File: src/rtl/traffic_light_fsm_if.sv
// Timer handshake between the traffic light controller (master) and the
// 8-bit down-counter timer (slave).
interface traffic_light_fsm_if;
  logic       load;
  logic [7:0] value;
  logic       decr;
  logic       timeup;

  modport master (output load, output value, output decr, input timeup);
  modport slave  (input load, input value, input decr, output timeup);
endinterface

File: src/rtl/traffic_light_fsm.sv
// Phase controller for a main/side road intersection driving an external down-counter timer.
// Define PED_WALK_EN to enable the pedestrian walk phase between ALL_RED_1 and the side phase.
module traffic_light_fsm #(
  parameter logic [7:0] T_MAIN_GREEN = 8'd20,
  parameter logic [7:0] T_YELLOW     = 8'd4,
  parameter logic [7:0] T_ALL_RED    = 8'd2,
  parameter logic [7:0] T_SIDE_GREEN = 8'd10,
  parameter logic [7:0] T_WALK       = 8'd8
) (
  input  logic                clk,
  input  logic                reset,
  input  logic                i_side_car,
  input  logic                i_ped_req,
  traffic_light_fsm_if.master tmr,
  output logic [2:0]          o_main_light,
  output logic [2:0]          o_side_light,
  output logic                o_walk,
  output logic [2:0]          o_state_dbg
);

  typedef enum logic [2:0] {
    S_MAIN_GREEN  = 3'd0,
    S_MAIN_YELLOW = 3'd1,
    S_ALL_RED_1   = 3'd2,
    S_SIDE_GREEN  = 3'd3,
    S_SIDE_YELLOW = 3'd4,
    S_ALL_RED_2   = 3'd5,
    S_PED_WALK    = 3'd6
  } state_t;

  localparam logic [2:0] L_RED    = 3'b100;
  localparam logic [2:0] L_YELLOW = 3'b010;
  localparam logic [2:0] L_GREEN  = 3'b001;

  state_t     r_state;
  state_t     w_next;
  logic       r_first;
  logic       r_car_pend;
  logic       r_ped_pend;
  logic       w_adv;
  logic       w_enter_side;
  logic [7:0] w_value;
`ifdef PED_WALK_EN
  logic       w_enter_walk;
`endif

  // The timer still holds its stale count during the load cycle, so timeup only counts after it.
  assign w_adv = ~r_first & tmr.timeup;

  // NOTE: every always_comb output gets a default first so no path leaves it unassigned (no latch).
  always_comb begin
    w_next = S_ALL_RED_2;
    case (r_state)
      S_MAIN_GREEN:  w_next = (w_adv && (r_car_pend || r_ped_pend)) ? S_MAIN_YELLOW : S_MAIN_GREEN;
      S_MAIN_YELLOW: w_next = w_adv ? S_ALL_RED_1 : S_MAIN_YELLOW;
      S_ALL_RED_1: begin
        w_next = w_adv ? S_SIDE_GREEN : S_ALL_RED_1;
`ifdef PED_WALK_EN
        if (w_adv && r_ped_pend) w_next = S_PED_WALK;
`endif
      end
      S_SIDE_GREEN:  w_next = w_adv ? S_SIDE_YELLOW : S_SIDE_GREEN;
      S_SIDE_YELLOW: w_next = w_adv ? S_ALL_RED_2 : S_SIDE_YELLOW;
      S_ALL_RED_2:   w_next = w_adv ? S_MAIN_GREEN : S_ALL_RED_2;
`ifdef PED_WALK_EN
      S_PED_WALK:    w_next = w_adv ? (r_car_pend ? S_SIDE_GREEN : S_ALL_RED_2) : S_PED_WALK;
`endif
      default:       w_next = S_ALL_RED_2;
    endcase
  end

  assign w_enter_side = (w_next == S_SIDE_GREEN) && (r_state != S_SIDE_GREEN);
`ifdef PED_WALK_EN
  assign w_enter_walk = (w_next == S_PED_WALK) && (r_state != S_PED_WALK);
`endif

  // NOTE: sequential state uses non-blocking assignments so every register samples pre-edge values.
  always_ff @(posedge clk) begin
    if (reset) begin
      r_state    <= S_MAIN_GREEN;
      r_first    <= 1'b1;
      r_car_pend <= 1'b0;
      r_ped_pend <= 1'b0;
    end else begin
      r_state <= w_next;
      // Illegal encodings always differ from ALL_RED_2, so they reload too.
      r_first <= (w_next != r_state);

      // Clear has priority over a request arriving in the same cycle.
      if (w_enter_side)    r_car_pend <= 1'b0;
      else if (i_side_car) r_car_pend <= 1'b1;

`ifdef PED_WALK_EN
      if (w_enter_walk)    r_ped_pend <= 1'b0;
`else
      if (w_enter_side)    r_ped_pend <= 1'b0;
`endif
      else if (i_ped_req)  r_ped_pend <= 1'b1;
    end
  end

  always_comb begin
    o_main_light = L_RED;
    o_side_light = L_RED;
    w_value      = 8'd0;
    case (r_state)
      S_MAIN_GREEN: begin
        o_main_light = L_GREEN;
        w_value      = T_MAIN_GREEN;
      end
      S_MAIN_YELLOW: begin
        o_main_light = L_YELLOW;
        w_value      = T_YELLOW;
      end
      S_ALL_RED_1, S_ALL_RED_2: w_value = T_ALL_RED;
      S_SIDE_GREEN: begin
        o_side_light = L_GREEN;
        w_value      = T_SIDE_GREEN;
      end
      S_SIDE_YELLOW: begin
        o_side_light = L_YELLOW;
        w_value      = T_YELLOW;
      end
      S_PED_WALK:   w_value = T_WALK;
      default:      w_value = 8'd0;
    endcase
  end

`ifdef PED_WALK_EN
  assign o_walk = (r_state == S_PED_WALK);
`else
  assign o_walk = 1'b0;
`endif

  assign tmr.load    = r_first;
  assign tmr.decr    = ~r_first;
  assign tmr.value   = w_value;
  assign o_state_dbg = r_state;

endmodule

File: src/flat_wrapper.sv
// flat-port wrapper written by rule: the top's interface ports become plain ports
module traffic_light_fsm_flat 
#(
  parameter logic [7:0] T_MAIN_GREEN = 8'd20,
  parameter logic [7:0] T_YELLOW     = 8'd4,
  parameter logic [7:0] T_ALL_RED    = 8'd2,
  parameter logic [7:0] T_SIDE_GREEN = 8'd10,
  parameter logic [7:0] T_WALK       = 8'd8
)
  (clk, reset, i_side_car, i_ped_req, o_main_light, o_side_light, o_walk, o_state_dbg, tmr_load, tmr_value, tmr_decr, tmr_timeup);
  traffic_light_fsm_if tmr_i ();
  input  logic clk;
  input  logic reset;
  input  logic i_side_car;
  input  logic i_ped_req;
  output logic [2:0] o_main_light;
  output logic [2:0] o_side_light;
  output logic o_walk;
  output logic [2:0] o_state_dbg;
  output wire logic [$bits(tmr_i.load)-1:0] tmr_load;
  output wire logic [$bits(tmr_i.value)-1:0] tmr_value;
  output wire logic [$bits(tmr_i.decr)-1:0] tmr_decr;
  input wire logic [$bits(tmr_i.timeup)-1:0] tmr_timeup;
  assign tmr_load = tmr_i.load;
  assign tmr_value = tmr_i.value;
  assign tmr_decr = tmr_i.decr;
  assign tmr_i.timeup = tmr_timeup;
  traffic_light_fsm #(.T_MAIN_GREEN(T_MAIN_GREEN), .T_YELLOW(T_YELLOW), .T_ALL_RED(T_ALL_RED), .T_SIDE_GREEN(T_SIDE_GREEN), .T_WALK(T_WALK)) u_core (.clk(clk), .reset(reset), .i_side_car(i_side_car), .i_ped_req(i_ped_req), .tmr(tmr_i), .o_main_light(o_main_light), .o_side_light(o_side_light), .o_walk(o_walk), .o_state_dbg(o_state_dbg));
endmodule
File: config.mk
export PLATFORM = asap7
export DESIGN_NAME = traffic_light_fsm_flat
export DESIGN_NICKNAME = d
export VERILOG_FILES = /design/src/rtl/traffic_light_fsm_if.sv /design/src/rtl/traffic_light_fsm.sv /design/src/flat_wrapper.sv
export SDC_FILE = /design/constraint.sdc
export NUM_CORES = 1
export LEC_CHECK = 0
export BUFFER_PORTS_ARGS = -buffer_cell BUFx2_ASAP7_75t_R
export CORE_AREA = 1 1 5.1 5.3
export CORNER = TC
export CTS_BUF_LIST = BUFx4_ASAP7_75t_R
export CTS_CLUSTER_SIZE = 16
export DETAILED_ROUTE_END_ITERATION = 7
export DIE_AREA = 0 0 6.1 6.3
export GPL_TIMING_DRIVEN = 0
export PLACE_DENSITY = 0.67
export SYNTH_ARGS = -nofsm -noshare
export SYNTH_HDL_FRONTEND = slang
export SYNTH_SLANG_ARGS = --single-unit
File: constraint.sdc
# times in ps, capacitances in fF
create_clock -name clk -period 230 [get_ports clk]
set_input_delay 23 -clock clk [delete_from_list [all_inputs] [get_ports clk]]
set_output_delay 23 -clock clk [all_outputs]
set_load 1 [all_outputs]
==> run_results.csv, run 1 <==
group,metric,value,unit
detailed_routing,post_drt_via_cell_ratio,4.82,
global_route,grtUsageTotal,0.0394,
pwr,p_per_area,10300,nW/µm²
logic_synthesis,synth_comb_area_leader,"simple AND/OR/NAND/NOR gates",
detailed_routing,wl_per_cell,1.07,µm
logic_synthesis,yosys.area_share.adder,0,
hold_path,hp-class,"in2reg",
finish,final_util,0.546,
detailed_routing,detail-route-antenna-nets,0,
sta,hold_viol_final,0,
pwr,peakVddDrop,1.78,mV
logic_synthesis,yosysTopAreaCell,"DFFHQNx1",
detailed_routing,drt_first_pass_iters,1,
logic_synthesis,ys_types,23,
worst_setup_path,crit_family,"flip-flops",
clocking,cts_tree,"built",
worst_setup_path,required,207,ps
finish,area_growth,47.9,%
floorplan,start_util,0.369,
sta,fin_hold_ws,7.22,ps
hold_path,holdPathEnd,"u_core.o_state_dbg[0]$_SDFF_PP0_",
finish,antennaDiodeCount,0,
clocking,cts_buffer_depth,2,
sta,worstMarginPinSlew,50.8,ps
sta,setup_viol,0,
finish,final_layout_size_suffix_gt1_frac,0.570,
worst_setup_path,r2r_start,"u_core.tmr.load$_SDFF_PP1_",
worst_setup_path,worst_path_largest_cell_delay,52,ps
detailed_routing,drt_iter0_markers,0,
logic_synthesis,syn-cell-area,6.05,µm²
detailed_routing,route.detailed.drc,0,
worst_setup_path,critPathKind,"reg2out",
finish,final_cell_mix,"BUFx2, DFFHQNx1, INVx1, TIELOx1, AND3x1",
sta,period_share,0.986,
finish,fin_area,8.95,µm²
floorplan,dieWidth,6.10,µm
global_route,grt_pass1_wl,192,µm
clocking,cts_buffers,3,
placed_design,port_buffers,19,
logic_synthesis,netlist.area_leader.share,0.289,
floorplan,fp-row-count,15,
clocking,cts_sinks,6,
worst_setup_path,critical_path_buf_inv_count,2,
worst_setup_path,critical_path_arrival,204,ps
global_route,overflow,0,
sta,max_freq,4.41,GHz
logic_synthesis,synth-xor-area-share,0.0265,
logic_synthesis,postSynthCellCount,51,
floorplan,io_pins,25,
logic_synthesis,ys_warn_count,1,
worst_setup_path,reg2reg_slack,55,ps
pwr,power_leakage,9.34,nW
detailed_routing,dr_total_vias,525,
pwr,power_frac_comb,0.247,
clocking,cts-root-buf,"BUFx4",
clocking,worstSkewPairLatency,45,ps
pwr,p_int,0.0000691,W
pwr,p_seq_frac,0.380,
worst_setup_path,startpoint_type,"flip-flop",
pwr,pwr-share-clk,0.373,
finish,layout.nets,86,
clocking,cts_resized,0,
worst_setup_path,path_cells,"BUFx5, XOR2x2, AND2x2, BUFx2",
placed_design,place_area,8.49,µm²
placed_design,place_congestion,0.477,
worst_setup_path,cp-end-kind,"output port",
worst_setup_path,reg2regPathDepth,3,
logic_synthesis,synth-simple-area-share,0.255,
clocking,htreeDepth,1,
logic_synthesis,syn_area_per_cell,0.119,µm²
global_route,grt_max_degree,11,
pwr,switching_share,0.252,
pwr,switchingPower,0.0000233,W
sta,rsz0062_at_grt,"true",
sta,period_minus_slack,227,ps
finish,final_common_cell,"BUFx2",
logic_synthesis,synthTopCellsByArea,"DFFHQNx1, BUFx2, AND3x1",
worst_setup_path,worstPathMaxFanout,10,
run,cap_violations,0,
clocking,clkTransAtPathRegs,11,ps
floorplan,dieHeight,6.30,µm
worst_setup_path,r2r-end,"u_core.o_state_dbg[1]$_SDFF_PP0_",
sta,relSlewSlack,0.841,
logic_synthesis,ys_seq_elements,6,
logic_synthesis,ys_seq_area_frac,0.289,
floorplan,die_area,38.4,µm²
sta,skew,0.849,ps
logic_synthesis,synth_compound_area_frac,0.217,
hold_path,hp-start,"reset",
outcome,status,"complete, no violations",
hold_path,hold_path_depth,3,
floorplan,core_region_area,16.4,µm²
detailed_routing,drt_wl_total,117,µm
worst_setup_path,cpMaxStageDelayCell,"DFFHQNx1",
global_route,grt_pass1_vias,485,
placed_design,dp_hpwl,96.8,µm
sta,slew_violations,0,
[power groups by stage]
stage | Combinational, W | Clock (W) | Sequential, W
4_1_cts | 0.0000229 | 0.0000350 | 0.0000352
6_report | 0.0000228 | 0.0000345 | 0.0000352
3_5_place_dp | 0.0000218 | 0 | 0.0000361
3_3_place_gp | 0.0000217 | 0 | 0.0000361
5_1_grt | 0.0000241 | 0.0000360 | 0.0000353
2_1_floorplan | 0.0000152 | 0 | 0.0000361
[area by class of cell]
cell class              count  area (µm²)
repair buffers             21        1.55
clock buffers               3       0.306
fillers                   115        7.45
multi-input cells          28        3.02
inverters                   7       0.394
well taps                  30       0.875
plain buffers               9       0.846
tie cells                   5       0.219
flip-flops and latches      6        1.75
[cells in the mapped netlist, drive strengths merged]
master  count
AND2        1
AND3        4
AND4        2
XOR2        1
NAND3       1
AOI21       3
NAND2       2
INV         7
AO21        2
DFFHQN      6
OA211       3
OAI21       2
TIELO       1
OA21        2
NOR2        3
BUF         9
OR3         2
[cells by family after synthesis]
kind of cell    Yosys count
simple gates             15
flops                     6
xor+xnor                  1
buf+inv                  16
other cells               1
compound gates           12
[layer usage]
metal,vias up,wire [µm],GRT usage
M5,0,7,0.0283
M6,0,0,0
M2,265,40,0.0789
M1,213,-,-
M4,8,21,0.0275
M7,-,0,0
M3,39,48,0.0635
[how the worst max path moves through the flow]
stage / from / end / slack (ps) / depth (start not counted)
final: u_core.o_state_dbg[0]$_SDFF_PP0_ / tmr_value[3] / 3 / 4
after global routing: u_core.o_state_dbg[0]$_SDFF_PP0_ / tmr_value[3] / -1 / 4
after CTS: u_core.o_state_dbg[0]$_SDFF_PP0_ / tmr_value[3] / 3 / 4
after detailed placement: u_core.o_state_dbg[0]$_SDFF_PP0_ / tmr_value[3] / 41 / 4
after global placement: u_core.o_state_dbg[0]$_SDFF_PP0_ / tmr_value[3] / 41 / 4
after floorplan: u_core.tmr.load$_SDFF_PP1_ / u_core.o_state_dbg[1]$_SDFF_PP0_ / 54 / 3
[stage by stage]
step / power (W) / std cells / setup slack (ps) / setup TNS [ps]
final: 0.0000925 / 109 / 3.13 / 0
after global placement: 0.0000579 / 104 / 41.0 / 0
after floorplan: 0.0000513 / 55 / 54.3 / 0
after detailed placement: 0.0000580 / 104 / 41.0 / 0
after global routing: 0.0000954 / 109 / -1.23 / -1.23
after CTS: 0.0000931 / 109 / 2.96 / 0
[state kept, by name, indices dropped and copies added (netlist names)]
register / flops
u_core.o_state_dbg: 3
u_core.r_car_pend: 1
u_core.r_ped_pend: 1
u_core.tmr.load: 1
[worst min-delay path: cells and delay by family]
kind / cells / cell delay [ps]
AOI/OAI and AO/OA: 1 / 9
buffers and inverters: 2 / 33
[repair_timing]
item	CTS	global route
setup buffers	1	0
gates cloned	0	0
hold buffers	1	0
hold endpoints to repair	2	0
setup endpoints to repair	3	1
Power figures use the tool's default switching activity.
==> run 2: changes to the inputs <==
clock period = 290 ps   (was 230 ps; I/O delays follow)
==> run_results.csv, run 2 (same netlist as run 1, synthesis figures left out) <==
group,metric,value,unit
floorplan,io_pins,25,
worst_setup_path,path_cells,"BUFx5, XOR2x2, AND2x2, BUFx2",
worst_setup_path,worstPathMaxFanout,10,
finish,final_layout_size_suffix_gt1_frac,0.564,
pwr,peakVddDrop,1.40,mV
worst_setup_path,startpoint_type,"flip-flop",
global_route,grt_pass1_vias,487,
finish,layout.nets,85,
worst_setup_path,crit_family,"flip-flops",
worst_setup_path,critical_path_arrival,214,ps
sta,fin_setup_tns,0,ps
hold_path,hp-class,"in2reg",
sta,period_share,0.837,
finish,final_common_cell,"BUFx2",
floorplan,die_area,38.4,µm²
global_route,grt_max_degree,11,
placed_design,port_buffers,19,
placed_design,dp_hpwl,96.8,µm
worst_setup_path,r2r-end,"u_core.o_state_dbg[1]$_SDFF_PP0_",
detailed_routing,wl_per_cell,1.06,µm
global_route,overflow,0,
hold_path,hp-start,"reset",
clocking,cts_tree,"built",
sta,relSlewSlack,0.841,
worst_setup_path,cp-end-kind,"output port",
worst_setup_path,critPathKind,"reg2out",
finish,regArea,1.75,µm²
finish,area_growth,46.5,%
placed_design,place_ws,95.0,ps
floorplan,dieHeight,6.30,µm
sta,rsz0062_at_grt,"false",
floorplan,dieWidth,6.10,µm
worst_setup_path,cpMaxStageDelayCell,"DFFHQNx1",
placed_design,place_congestion,0.477,
finish,largest_register_ff_count,3,
floorplan,fp-row-count,15,
worst_setup_path,worst_path_largest_cell_delay,60,ps
clocking,cts-root-buf,"BUFx4",
clocking,htreeDepth,1,
sta,setup_viol,0,
sta,slew_violations,0,
sta,period_minus_slack,243,ps
sta,finalWorstSetupSlack,47.2,ps
hold_path,hold_path_depth,3,
floorplan,core_region_area,16.4,µm²
worst_setup_path,critical_path_buf_inv_count,2,
run,cap_violations,0,
worst_setup_path,r2r_start,"u_core.tmr.load$_SDFF_PP1_",
worst_setup_path,required,261,ps
detailed_routing,dr_total_vias,510,
worst_setup_path,reg2reg_slack,115,ps
floorplan,start_util,0.369,
detailed_routing,post_drt_via_cell_ratio,4.72,
pwr,p_per_area,8210,nW/µm²
finish,antennaDiodeCount,0,
sta,worstMarginPinSlew,50.8,ps
sta,max_freq,4.12,GHz
clocking,clkTransAtPathRegs,12,ps
pwr,power_leakage,9.17,nW
detailed_routing,drt_iter0_markers,0,
detailed_routing,route.detailed.drc,0,
detailed_routing,detail-route-antenna-nets,0,
finish,multi_input_area,3.02,µm²
clocking,worstSkewPairLatency,45,ps
clocking,cts_sinks,6,
sta,hold_viol_final,0,
hold_path,holdPathEnd,"u_core.o_state_dbg[0]$_SDFF_PP0_",
clocking,cts_buffer_depth,2,
clocking,cts_buffers,3,
detailed_routing,drt_first_pass_iters,1,
global_route,grt_pass1_wl,190,µm
worst_setup_path,reg2regPathDepth,3,
clocking,cts_setup_buffers,0,
detailed_routing,drt_wl_total,115,µm
sta,skew,1.02,ps
outcome,status,"complete, no violations",
finish,final_cell_mix,"BUFx2, DFFHQNx1, INVx1, TIELOx1, AND3x1",
global_route,grtUsageTotal,0.0392,
finish,nFillCells,114,
==> run 2: changes by cell type in the layout (fill, tap and decap cells not counted), sizes merged <==
cell	delta
BUF	-1
==> run 2: report_power, final <==
group,switching (W),internal [W]
Combinational,0.00000792,0.00000957
Sequential,0.00000156,0.0000265
Clock,0.00000883,0.0000184
==> run 2: worst max path at each step <==
stage | startpoint | endpoint | slack (ps) | depth (start not counted)
6_report | u_core.o_state_dbg[0]$_SDFF_PP0_ | tmr_value[3] | 47 | 4
5_1_grt | u_core.o_state_dbg[0]$_SDFF_PP0_ | tmr_value[3] | 41 | 4
4_1_cts | u_core.o_state_dbg[0]$_SDFF_PP0_ | tmr_value[3] | 46 | 4
3_5_place_dp | u_core.o_state_dbg[0]$_SDFF_PP0_ | tmr_value[3] | 95 | 4
3_3_place_gp | u_core.o_state_dbg[0]$_SDFF_PP0_ | tmr_value[3] | 95 | 4
2_1_floorplan | u_core.tmr.load$_SDFF_PP1_ | u_core.o_state_dbg[1]$_SDFF_PP0_ | 114 | 3
==> run 2: final cells by class <==
type,count,area share
sequential,6,0.197
tap,30,0.0987
timing repair buffer,20,0.164
clock buffer,3,0.0345
buffer,9,0.0954
inverter,7,0.0444
tie,5,0.0247
multi-input combinational,28,0.340
==> run 2: metrics by stage <==
| step | total power (W) | area, µm² | utilization | std cells | hold slack (ps) |
|---|---|---|---|---|---|
| after detailed placement | 0.0000460 | 8.49 | 0.517 | 104 | 46.3 |
| final | 0.0000728 | 8.86 | 0.540 | 108 | 13.1 |
| after floorplan | 0.0000407 | 6.23 | - | 55 | 23.7 |
| after CTS | 0.0000734 | 8.86 | 0.540 | 108 | 12.9 |
| after global routing | 0.0000752 | 8.86 | 0.540 | 108 | 14.6 |
| after global placement | 0.0000459 | 8.49 | 0.517 | 104 | 45.8 |
==> run 2: what timing repair did <==
| action | CTS | global route |
|---|---|---|
| hold buffers | 1 | 0 |
| gates resized for setup | 0 | 0 |
| hold endpoints to repair | 2 | 0 |
==> run 2: per-layer routing <==
metal	routed length [µm]	track usage
M2	39	0.0799
M3	47	0.0610
M4	21	0.0287
M5	7	0.0283
M6	0	0
M7	0	0
==> run 2: worst reg2reg max path: cells and delay by family (launching register included) <==
kind / cells / stage delay [ps]
simple gates: 3 / 97
flops: 1 / 67
==> run 3: changes to the inputs <==
PLACE_DENSITY = 0.7   (was 0.67)
clock period = 210 ps   (was 290 ps; I/O delays follow)
==> run_results.csv, run 3 (same netlist as run 1, synthesis figures left out) <==
group,metric,value,unit
outcome,status,"complete, but fails checks",
outcome,violations,"setup timing",
sta,rsz0062_at_grt,"true",
detailed_routing,drt_wl_total,127,µm
finish,layout.nets,90,
worst_setup_path,crit_family,"flip-flops",
clocking,cts_tree,"built",
detailed_routing,dr_total_vias,530,
pwr,switching_share,0.252,
sta,setup_viol,2,
finish,area_growth,59.0,%
placed_design,place_ws,22.9,ps
clocking,cts_sinks,6,
finish,largest_register_ff_count,3,
worst_setup_path,reg2regPathDepth,5,
worst_setup_path,critical_path_arrival,192,ps
clocking,cts-root-buf,"BUFx4",
detailed_routing,drt_iter0_markers,4,
pwr,p_int,0.0000769,W
floorplan,core_region_area,16.4,µm²
worst_setup_path,required,189,ps
finish,final_util,0.587,
sta,slew_violations,0,
finish,antennaDiodeCount,0,
sta,period_share,1.02,
placed_design,place_congestion,0.472,
floorplan,dieHeight,6.30,µm
worst_setup_path,worstPathMaxFanout,5,
worst_setup_path,startpoint_type,"flip-flop",
worst_setup_path,reg2reg_slack,20,ps
worst_setup_path,critPathKind,"reg2out",
clocking,clkTransAtPathRegs,12,ps
floorplan,die_area,38.4,µm²
placed_design,place_area,8.49,µm²
floorplan,io_pins,25,
detailed_routing,post_drt_via_cell_ratio,4.69,
pwr,p_seq_frac,0.376,
worst_setup_path,cp-end-kind,"output port",
worst_setup_path,cpMaxStageDelayCell,"DFFHQNx1",
clocking,cts_buffers,3,
finish,fin_area,9.62,µm²
placed_design,dp_hpwl,98.3,µm
pwr,switchingPower,0.0000259,W
worst_setup_path,worst_path_largest_cell_delay,56,ps
clocking,htreeDepth,1,
detailed_routing,detail-route-antenna-nets,0,
detailed_routing,routed-wl-m3,56,µm
worst_setup_path,cp-startpoint,"u_core.o_state_dbg[0]$_SDFF_PP0_",
global_route,grt_pass1_vias,511,
detailed_routing,wl_m2,39,µm
sta,period_minus_slack,213,ps
run,cap_violations,0,
detailed_routing,drt_first_pass_iters,2,
clocking,worstSkewPairLatency,45,ps
clocking,cts_buffer_depth,2,
sta,skew,1.15,ps
hold_path,holdPathEnd,"u_core.o_state_dbg[0]$_SDFF_PP0_",
pwr,power_leakage,10.8,nW
finish,final_common_cell,"BUFx2",
finish,nFillCells,104,
global_route,grtUsageTotal,0.0423,
floorplan,fp-row-count,15,
finish,final_layout_size_suffix_gt1_frac,0.627,
pwr,p_per_area,10700,nW/µm²
sta,max_freq,4.69,GHz
hold_path,hp-start,"reset",
pwr,peakVddDrop,2.38,mV
sta,fin_setup_tns,-6.17,ps
global_route,overflow,0,
hold_path,hp-class,"in2reg",
detailed_routing,topRoutingLayerUsed,"M5",
worst_setup_path,path_cells,"BUFx6f, XOR2x2, AND2x2, BUFx3",
sta,relSlewSlack,0.839,
worst_setup_path,r2r_start,"u_core.o_state_dbg[1]$_SDFF_PP0_",
floorplan,dieWidth,6.10,µm
global_route,grt_pass1_wl,202,µm
detailed_routing,route.detailed.drc,0,
detailed_routing,wl_per_cell,1.12,µm
global_route,grt_max_degree,8,
worst_setup_path,r2r-end,"u_core.tmr.load$_SDFF_PP1_",
worst_setup_path,critical_path_buf_inv_count,2,
sta,hold_viol_final,0,
hold_path,hold_path_depth,3,
detailed_routing,wl_m4,24,µm
pwr,power_frac_comb,0.260,
floorplan,start_util,0.369,
sta,worstMarginPinSlew,51.5,ps
sta,finalWorstSetupSlack,-3.42,ps
placed_design,port_buffers,19,
finish,final_cell_mix,"BUFx2, BUFx3, DFFHQNx1, TIELOx1, INVx1",
pwr,pwr-share-clk,0.364,
run 3: layout make-up:
class,count,area (µm²),share of cell area
inverter,7,0.408,0.0424
buffer,8,0.802,0.0833
multi-input combinational,28,3.25,0.338
sequential,6,1.75,0.182
tap,30,0.875,0.0909
tie,5,0.219,0.0227
timing repair buffer,26,2.01,0.209
clock buffer,3,0.306,0.0318
run 3: what timing repair did:
action / 4_1_cts / 5_1_grt
resized for setup: 8 / 0
endpoints found under the hold margin: 2 / 0
setup buffers: 6 / 0
pin swaps: 3 / 0
gates cloned: 0 / 0
hold buffers: 1 / 0
setup endpoints to repair: 7 / 3
run 3: power by group through the flow:
stage	combinational (W)	sequential, W	clock [W]
CTS	0.0000268	0.0000387	0.0000375
global placement	0.0000238	0.0000396	0
floorplan	0.0000167	0.0000395	0
finish	0.0000268	0.0000387	0.0000374
detailed placement	0.0000240	0.0000396	0
global route	0.0000281	0.0000389	0.0000388
run 3: how the worst max path moves through the flow:
stage                                                   to  slack, ps  cells after the start
after detailed placement                      tmr_value[3]         23                      4
final                                         tmr_value[3]         -3                      4
after global routing                       o_side_light[2]         -8                      5
after floorplan           u_core.o_state_dbg[1]$_SDFF_PP0_         34                      3
after CTS                                     tmr_value[3]         -4                      4
after global placement                        tmr_value[3]         23                      4
run 3: metal layers:
metal,vias up,track usage
M7,-,0
M6,0,0
M5,0,0.0294
M4,9,0.0367
M3,38,0.0708
M2,262,0.0756
M1,221,-
run 3: through the flow:
| step | total power [W] | hold slack (ps) | std cells |
|---|---|---|---|
| floorplan | 0.0000562 | 15.7 | 55 |
| global placement | 0.0000634 | 37.7 | 104 |
| detailed placement | 0.0000636 | 37.6 | 104 |
| CTS | 0.000103 | 4.68 | 113 |
| global route | 0.000106 | 4.95 | 113 |
| finish | 0.000103 | 4.58 | 113 |
run 3: worst reg2reg max path, delay by kind of cell (launching register included):
| family | cells | stage delay, ps |
|---|---|---|
| buffers and inverters | 2 | 46 |
| flip-flops | 1 | 60 |
| AND/OR/NAND/NOR | 3 | 80 |
